**config.mk**
```make
export PLATFORM = ihp-sg13g2
export DESIGN_NAME = fft_mag_collector
export DESIGN_NICKNAME = d
export VERILOG_FILES = /design/src/rtl/fft_stream_pkg.sv /design/src/rtl/fft_mag_fifo.sv /design/src/rtl/fft_mag_collector.sv
export SDC_FILE = /design/constraint.sdc
export NUM_CORES = 2
export LEC_CHECK = 0
export BUFFER_PORTS_ARGS = -buffer_cell sg13g2_buf_2
export CAP_MARGIN = 20
export CORE_ASPECT_RATIO = 1.4
export CORE_UTILIZATION = 55
export DETAILED_ROUTE_END_ITERATION = 12
export GPL_TIMING_DRIVEN = 1
export HOLD_SLACK_MARGIN = 0.02
export PLACE_DENSITY_LB_ADDON = 0.05
export SETUP_SLACK_MARGIN = 0.5
export SYNTH_ARGS = -nofsm -noshare
export SYNTH_HDL_FRONTEND = slang
export SYNTH_SLANG_ARGS = --single-unit
```
**constraint.sdc**
```tcl
create_clock -name clk -period 4.8 [get_ports clk]
set_input_delay 0.96 -clock clk [delete_from_list [all_inputs] [get_ports clk]]
set_output_delay 0.96 -clock clk [all_outputs]
set_load 0.05 [all_outputs]
```
**src/rtl/fft_stream_pkg.sv**
```systemverilog
// Shared types and defaults for the FFT output stream collector.
package fft_stream_pkg;

  localparam int unsigned DEF_DW     = 16;
  localparam int unsigned DEF_EW     = 6;
  localparam int unsigned DEF_OW     = 32;
  // Three pipeline stages in flight plus one word the core may still deliver after dav drops.
  localparam int unsigned DAV_MARGIN = 4;

  typedef struct packed {
    logic              sop;
    logic              eop;
    logic [DEF_EW-1:0] blk_exp;
    logic [DEF_OW-1:0] mag;
  } fifo_word_t;

  typedef enum logic {
    StIdle,
    StInFrame
  } frame_state_e;

endpackage

```
**src/rtl/fft_mag_fifo.sv**
```systemverilog
// Synchronous show-ahead FIFO; a write into a full FIFO is taken only alongside a read.
module fft_mag_fifo #(
  parameter int unsigned Width = 8,
  parameter int unsigned Depth = 16
) (
  input  logic                     clk,
  input  logic                     reset,
  input  logic                     wr_en,
  input  logic [Width-1:0]         wr_data,
  input  logic                     rd_en,
  output logic [Width-1:0]         rd_data,
  output logic                     full,
  output logic                     empty,
  output logic [$clog2(Depth):0]   free
);

  localparam int unsigned AW = $clog2(Depth);

  logic [Width-1:0] mem_q [Depth];
  logic [AW-1:0]    wr_ptr_q, rd_ptr_q;
  logic [AW:0]      count_q;
  logic             push, pop;

  assign full    = (count_q == (AW+1)'(Depth));
  assign empty   = (count_q == '0);
  assign free    = (AW+1)'(Depth) - count_q;
  assign pop     = rd_en & ~empty;
  assign push    = wr_en & (~full | pop);
  assign rd_data = mem_q[rd_ptr_q];

  // Storage array, no reset needed: contents are only visible through count_q.
  always_ff @(posedge clk) begin
    if (push) mem_q[wr_ptr_q] <= wr_data;
  end

  // Pointers and occupancy.
  always_ff @(posedge clk or negedge reset) begin
    if (!reset) begin
      wr_ptr_q <= '0;
      rd_ptr_q <= '0;
      count_q  <= '0;
    end else begin
      if (push) wr_ptr_q <= wr_ptr_q + AW'(1);
      if (pop)  rd_ptr_q <= rd_ptr_q + AW'(1);
      if (push && !pop)      count_q <= count_q + (AW+1)'(1);
      else if (pop && !push) count_q <= count_q - (AW+1)'(1);
    end
  end

endmodule

```
**src/rtl/fft_mag_collector.sv**
```systemverilog
// FFT master_source receiver: framing check, squared magnitude pipeline, output FIFO, dav throttle.
module fft_mag_collector
  import fft_stream_pkg::*;
#(
  parameter int unsigned FFT_LEN = 1024,
  parameter int unsigned DW      = DEF_DW,
  parameter int unsigned EW      = DEF_EW,
  parameter int unsigned OW      = DEF_OW,
  parameter int unsigned DEPTH   = 16
) (
  input  logic          clk,
  input  logic          reset,
  input  logic          master_source_ena,
  input  logic          master_source_sop,
  input  logic          master_source_eop,
  input  logic [DW-1:0] fft_real_out,
  input  logic [DW-1:0] fft_imag_out,
  input  logic [EW-1:0] exponent_out,
  output logic          master_source_dav,
  output logic [OW-1:0] mag_data,
  output logic [EW-1:0] mag_exp,
  output logic          mag_sop,
  output logic          mag_eop,
  output logic          mag_valid,
  input  logic          mag_ready,
  output logic          frame_err,
  output logic          overflow,
  output logic [15:0]   frame_count
);

  localparam int unsigned CW  = $clog2(FFT_LEN);
  localparam int unsigned SW  = 2 * DW + 1;
  localparam int unsigned FW  = OW + EW + 2;
  localparam int unsigned AW1 = $clog2(DEPTH) + 1;
  localparam logic [CW-1:0] LastBin = CW'(FFT_LEN - 1);

  frame_state_e  state_q, state_d;
  logic [CW-1:0] cnt_q, cnt_d;
  logic          accept, err_d, done;
  logic [EW-1:0] blk_exp_q;
  logic          frame_err_q, overflow_q, dav_q;
  logic [15:0]   frame_count_q;

  logic                 s1_valid_q, s1_sop_q, s1_eop_q;
  logic signed [DW-1:0] s1_re_q, s1_im_q;
  logic [EW-1:0]        s1_exp_q;
  logic                 s2_valid_q, s2_sop_q, s2_eop_q;
  logic [2*DW-1:0]      s2_re2_q, s2_im2_q;
  logic [EW-1:0]        s2_exp_q;
  logic                 s3_valid_q, s3_sop_q, s3_eop_q;
  logic [OW-1:0]        s3_mag_q;
  logic [EW-1:0]        s3_exp_q;

  logic signed [2*DW-1:0] re_ext, im_ext;
  logic [SW-1:0]          sum;
  logic [OW-1:0]          mag_d;
  logic [FW-1:0]          head;
  logic                   full, empty, pop, push_ok;
  logic [AW1-1:0]         free, free_nxt;

  // Framing decision for the word presented this cycle.
  always_comb begin
    state_d = state_q;
    cnt_d   = cnt_q;
    accept  = 1'b0;
    err_d   = 1'b0;
    done    = 1'b0;
    if (master_source_ena) begin
      case (state_q)
        StIdle: begin
          if (master_source_sop && !master_source_eop) begin
            state_d = StInFrame;
            cnt_d   = CW'(1);
            accept  = 1'b1;
          end else begin
            err_d = 1'b1;
          end
        end
        StInFrame: begin
          if (master_source_sop) begin
            // Early sop restarts the frame; the word becomes bin 0 of the new frame.
            err_d  = 1'b1;
            cnt_d  = CW'(1);
            accept = 1'b1;
          end else if (master_source_eop) begin
            state_d = StIdle;
            accept  = 1'b1;
            if (cnt_q == LastBin) done  = 1'b1;
            else                  err_d = 1'b1;
          end else if (cnt_q == LastBin) begin
            err_d   = 1'b1;
            state_d = StIdle;
          end else begin
            cnt_d  = cnt_q + CW'(1);
            accept = 1'b1;
          end
        end
        default: state_d = StIdle;
      endcase
    end
  end

  // Framing state, frame exponent and status flags.
  always_ff @(posedge clk or negedge reset) begin
    if (!reset) begin
      state_q       <= StIdle;
      cnt_q         <= '0;
      blk_exp_q     <= '0;
      frame_err_q   <= 1'b0;
      frame_count_q <= '0;
    end else begin
      state_q     <= state_d;
      cnt_q       <= cnt_d;
      frame_err_q <= err_d;
      if (accept && master_source_sop) blk_exp_q <= exponent_out;
      if (done) frame_count_q <= frame_count_q + 16'd1;
    end
  end

  assign re_ext = (2*DW)'(s1_re_q);
  assign im_ext = (2*DW)'(s1_im_q);
  assign sum    = SW'(s2_re2_q) + SW'(s2_im2_q);
  // Only the full-scale negative corner reaches 2^(OW-1); it is clamped to all-ones.
  assign mag_d  = (|(sum >> (OW - 1))) ? '1 : OW'(sum);

  // Three-stage squarer pipeline: capture, square, sum and clamp.
  always_ff @(posedge clk or negedge reset) begin
    if (!reset) begin
      s1_valid_q <= 1'b0;
      s1_sop_q   <= 1'b0;
      s1_eop_q   <= 1'b0;
      s1_re_q    <= '0;
      s1_im_q    <= '0;
      s1_exp_q   <= '0;
      s2_valid_q <= 1'b0;
      s2_sop_q   <= 1'b0;
      s2_eop_q   <= 1'b0;
      s2_re2_q   <= '0;
      s2_im2_q   <= '0;
      s2_exp_q   <= '0;
      s3_valid_q <= 1'b0;
      s3_sop_q   <= 1'b0;
      s3_eop_q   <= 1'b0;
      s3_mag_q   <= '0;
      s3_exp_q   <= '0;
    end else begin
      s1_valid_q <= accept;
      if (accept) begin
        s1_sop_q <= master_source_sop;
        s1_eop_q <= master_source_eop;
        s1_re_q  <= fft_real_out;
        s1_im_q  <= fft_imag_out;
        s1_exp_q <= master_source_sop ? exponent_out : blk_exp_q;
      end
      s2_valid_q <= s1_valid_q;
      s2_sop_q   <= s1_sop_q;
      s2_eop_q   <= s1_eop_q;
      s2_re2_q   <= re_ext * re_ext;
      s2_im2_q   <= im_ext * im_ext;
      s2_exp_q   <= s1_exp_q;
      s3_valid_q <= s2_valid_q;
      s3_sop_q   <= s2_sop_q;
      s3_eop_q   <= s2_eop_q;
      s3_mag_q   <= mag_d;
      s3_exp_q   <= s2_exp_q;
    end
  end

  fft_mag_fifo #(
    .Width (FW),
    .Depth (DEPTH)
  ) u_fifo (
    .clk     (clk),
    .reset   (reset),
    .wr_en   (s3_valid_q),
    .wr_data ({s3_sop_q, s3_eop_q, s3_exp_q, s3_mag_q}),
    .rd_en   (pop),
    .rd_data (head),
    .full    (full),
    .empty   (empty),
    .free    (free)
  );

  assign pop      = ~empty & mag_ready;
  assign push_ok  = s3_valid_q & (~full | pop);
  assign free_nxt = free - AW1'(push_ok) + AW1'(pop);

  // dav follows the post-edge free count; overflow latches any word the FIFO refused.
  always_ff @(posedge clk or negedge reset) begin
    if (!reset) begin
      dav_q      <= 1'b0;
      overflow_q <= 1'b0;
    end else begin
      dav_q <= (free_nxt >= AW1'(DAV_MARGIN));
      if (s3_valid_q && full && !pop) overflow_q <= 1'b1;
    end
  end

  assign master_source_dav = dav_q;
  assign mag_valid         = ~empty;
  assign mag_data          = empty ? '0 : head[OW-1:0];
  assign mag_exp           = empty ? '0 : head[OW+EW-1:OW];
  assign mag_eop           = ~empty & head[OW+EW];
  assign mag_sop           = ~empty & head[OW+EW+1];
  assign frame_err         = frame_err_q;
  assign overflow          = overflow_q;
  assign frame_count       = frame_count_q;

endmodule

```
==> flow_metrics.py <==
metrics = {
    "critical_path": {
        "critical_path.max_stage_delay_ps": 250,
        "crit_arrival_ps": 4410,
        "rrSetupSlack_ps": 630,
        "start_kind": "flop",
        "rr_endpoint": "s2_re2_q[30]",
        "crit_type": "reg2reg",
        "end_kind": "flop",
        "required_ps": 5040,
        "r2r_start": "s1_re_q[5]",
        "critical_path.max_fanout": 8,
        "slowest_stage": "dfrbpq_1",
        "reg2regPathDepth": 31,
    },
    "synthesis": {
        "ys_warn_count": 1,
        "synth_compound_area_share_pct": 11.8,
        "yosysMostFrequentCell": "dfrbpq_1",
        "synth_top_area_cell": "dfrbpq_1",
        "ys_seq_area_share_pct": 34.6,
        "avgSynthCellArea_um2": 15.9,
        "synth_top_area_share_pct": 34.6,
        "synth_cell_types": 41,
        "synth_commonest_cells": "840 x dfrbpq_1, 716 x mux2_1, 663 x buf_1",
        "muxShareOfSynthArea_pct": 17.4,
        "syn_inst": 7465,
        "synth_ff_type": "dfrbpq_1",
        "synth_simple_gate_area_share_pct": 16.1,
        "synth.area.top_cells": "dfrbpq_1 35%, mux2_1 11%, xnor2_1 7.8%, mux4_1 6.4%, o21ai_1 4.6%",
        "synth_comb_area_leader": "multiplexers",
        "synthXorXnorAreaFrac_pct": 11.2,
        "synth-seq-cells": 840,
        "synthesis.area_mm2": 0.119,
    },
    "final_layout": {
        "postLayoutCoreUtil_pct": 60.0,
        "diodes": 0,
        "final_area_mm2": 0.129,
        "areaGrowthSynthToFinish_pct": 8.69,
        "nNetsFinal": 8407,
        "drive_above_1_share_pct": 7.18,
    },
    "run_status": {
        "status": "complete, but fails checks",
        "violations": "fanout limit",
    },
    "clock_network": {
        "cts_root_buffer": "buf_16",
        "h-tree-depth": 4,
        "clk_latency_ps": 380,
        "path_clk_slew_ps": 30,
        "cts_tree": "done",
        "cts_made_buffers": 122,
        "cts_buffer_depth": 3,
        "cts_sinks": 840,
    },
    "route": {
        "drt_wl_total_um": 253000,
        "ant_nets": 0,
        "viasPerCell": 6.53,
        "wl_per_cell_um": 30.3,
        "drc": 0,
        "vias": 54600,
        "drt-initial-drc-count": 3535,
        "first_pass_iters": 5,
    },
    "placed_design": {
        "placed_area_mm2": 0.120,
        "place_ws_ps": 328,
        "hpwlAfterDp_um": 199000,
        "place_congestion": 0.531,
        "port_buffers": 103,
    },
    "worst_hold_path": {
        "min_path_cells": 0,
        "hp-class": "reg2reg",
        "whs_endpoint": "s3_exp_q[0]",
        "min_from": "s2_exp_q[0]",
    },
    "floorplan": {
        "dieArea_mm2": 0.250,
        "ioPinCount": 104,
        "die_w_um": 428,
        "fp.coreArea_mm2": 0.215,
        "nWellTaps": 0,
        "std_cell_rows": 145,
        "start_util_pct": 55.2,
        "die_h_um": 585,
    },
    "sta": {
        "slew_viol_final": 0,
        "finClkSkew_ps": 20.9,
        "finalWorstSetupSlack_ps": 625,
        "period_share_pct": 87.0,
        "clock.fmax_mhz": 240,
        "setup_viol": 0,
        "rsz0062_at_grt": "no",
        "worstMarginPinSlew_ps": 1030,
        "drv_fanout": 1,
        "period_minus_slack_ps": 4170,
        "slew_headroom_pct": 58.9,
        "hold_viol": 0,
        "fin_tns_setup_ps": 0,
    },
    "global_route": {
        "track_usage_pct": 12.6,
        "grt_overflow": 0,
        "grt_pass1_wl_um": 375000,
        "antenna_found_initial": 1,
        "grt_pass1_vias": 52300,
        "grt_max_degree": 17,
    },
    "flow_run": {
        "max_cap_violations": 0,
    },
}
==> stage by stage <==
step,std cells,hold slack [ps]
5_1_grt,8368,191
4_1_cts,8045,188
6_report,8368,190
3_3_place_gp,7873,184
2_1_floorplan,8104,184
3_5_place_dp,7873,184
==> placed cells by master (no fill, tap or decap), types with 278 or more instances in the layout <==
cell type / instances
xor2_1: 278
dfrbpq_1: 826
buf_2: 282
o21ai_1: 601
xnor2_1: 641
mux2_1: 715
tiehi: 640
buf_1: 829
nand2_1: 594
a21oi_1: 388
nor2_1: 460
==> how the worst max path moves through the flow <==
stage | to | from | cells after the start | slack, ps
final | s2_re2_q[30] | s1_re_q[5] | 31 | 630
after global routing | s2_im2_q[27] | s1_im_q[5] | 27 | 400
after floorplan | s2_re2_q[30] | s1_re_q[1] | 29 | 1330
after CTS | s2_im2_q[29] | s1_im_q[14] | 27 | 490
after detailed placement | s2_im2_q[29] | s1_im_q[6] | 24 | 330
after global placement | s2_im2_q[30] | s1_im_q[6] | 24 | 450
==> metal layers <==
layer,share of wire (%),wire length (µm),vias to the layer above,track usage (%)
Metal3,40,100000,1790,18.2
Metal2,55,139000,25400,32.7
Metal5,0.024,60,-,0
Metal1,-,-,27400,-
Metal4,5.4,13700,9,0.782
==> cells by family (layout without fill, tap and decap cells) <==
kind of cell	after synthesis	count (layout)
buffers and inverters	1170	1434
other	1	640
DFF	840	840
xor gates and xnor gates	919	919
and+or+nand+nor	2220	2220
AOI/OAI and AO/OA	1398	1398
muxes	917	917
==> final cells by class <==
| class | instances | area (µm²) |
|---|---|---|
| Sequential cell | 840 | 41200 |
| Clock buffer | 129 | 5850 |
| Multi-Input combinational cell | 5454 | 67500 |
| Fill cell | 11500 | 86000 |
| Timing Repair Buffer | 1148 | 9240 |
| Inverter | 157 | 865 |
| Tie cell | 640 | 4640 |
==> worst max-delay path: cells and delay by family (launching register included) <==
kind                   cells  cell delay [ps]
flip-flops                 1              250
AO/OA/AOI/OAI             13             1610
buffers and inverters      8              900
XOR/XNOR                   5              690
AND/OR/NAND/NOR            5              580
==> flip-flops by register name (all words and copies together) (netlist names), 4 cells and up <==
name and cells:
u_fifo.mem_q 640, u_fifo.wr_ptr_q 4, frame_count 16, s2_re2_q 30
s1_re_q 16, s3_exp_q 6, s1_exp_q 6, s2_exp_q 6
s2_im2_q 30, cnt_q 10, blk_exp_q 6, u_fifo.rd_ptr_q 4
s1_im_q 16, u_fifo.count_q 5, s3_mag_q 32
==> timing repair <==
item | 4_1_cts | 5_1_grt
gates resized for setup | 7 | 174
setup endpoints to repair | 8 | 22
pin swaps | 25 | 191
hold buffers | 0 | 0
setup buffers | 43 | 323
Power is left out: the tool's default activity adds up to more than one toggle a clock period on the data nets, which glitch-free logic cannot reach.
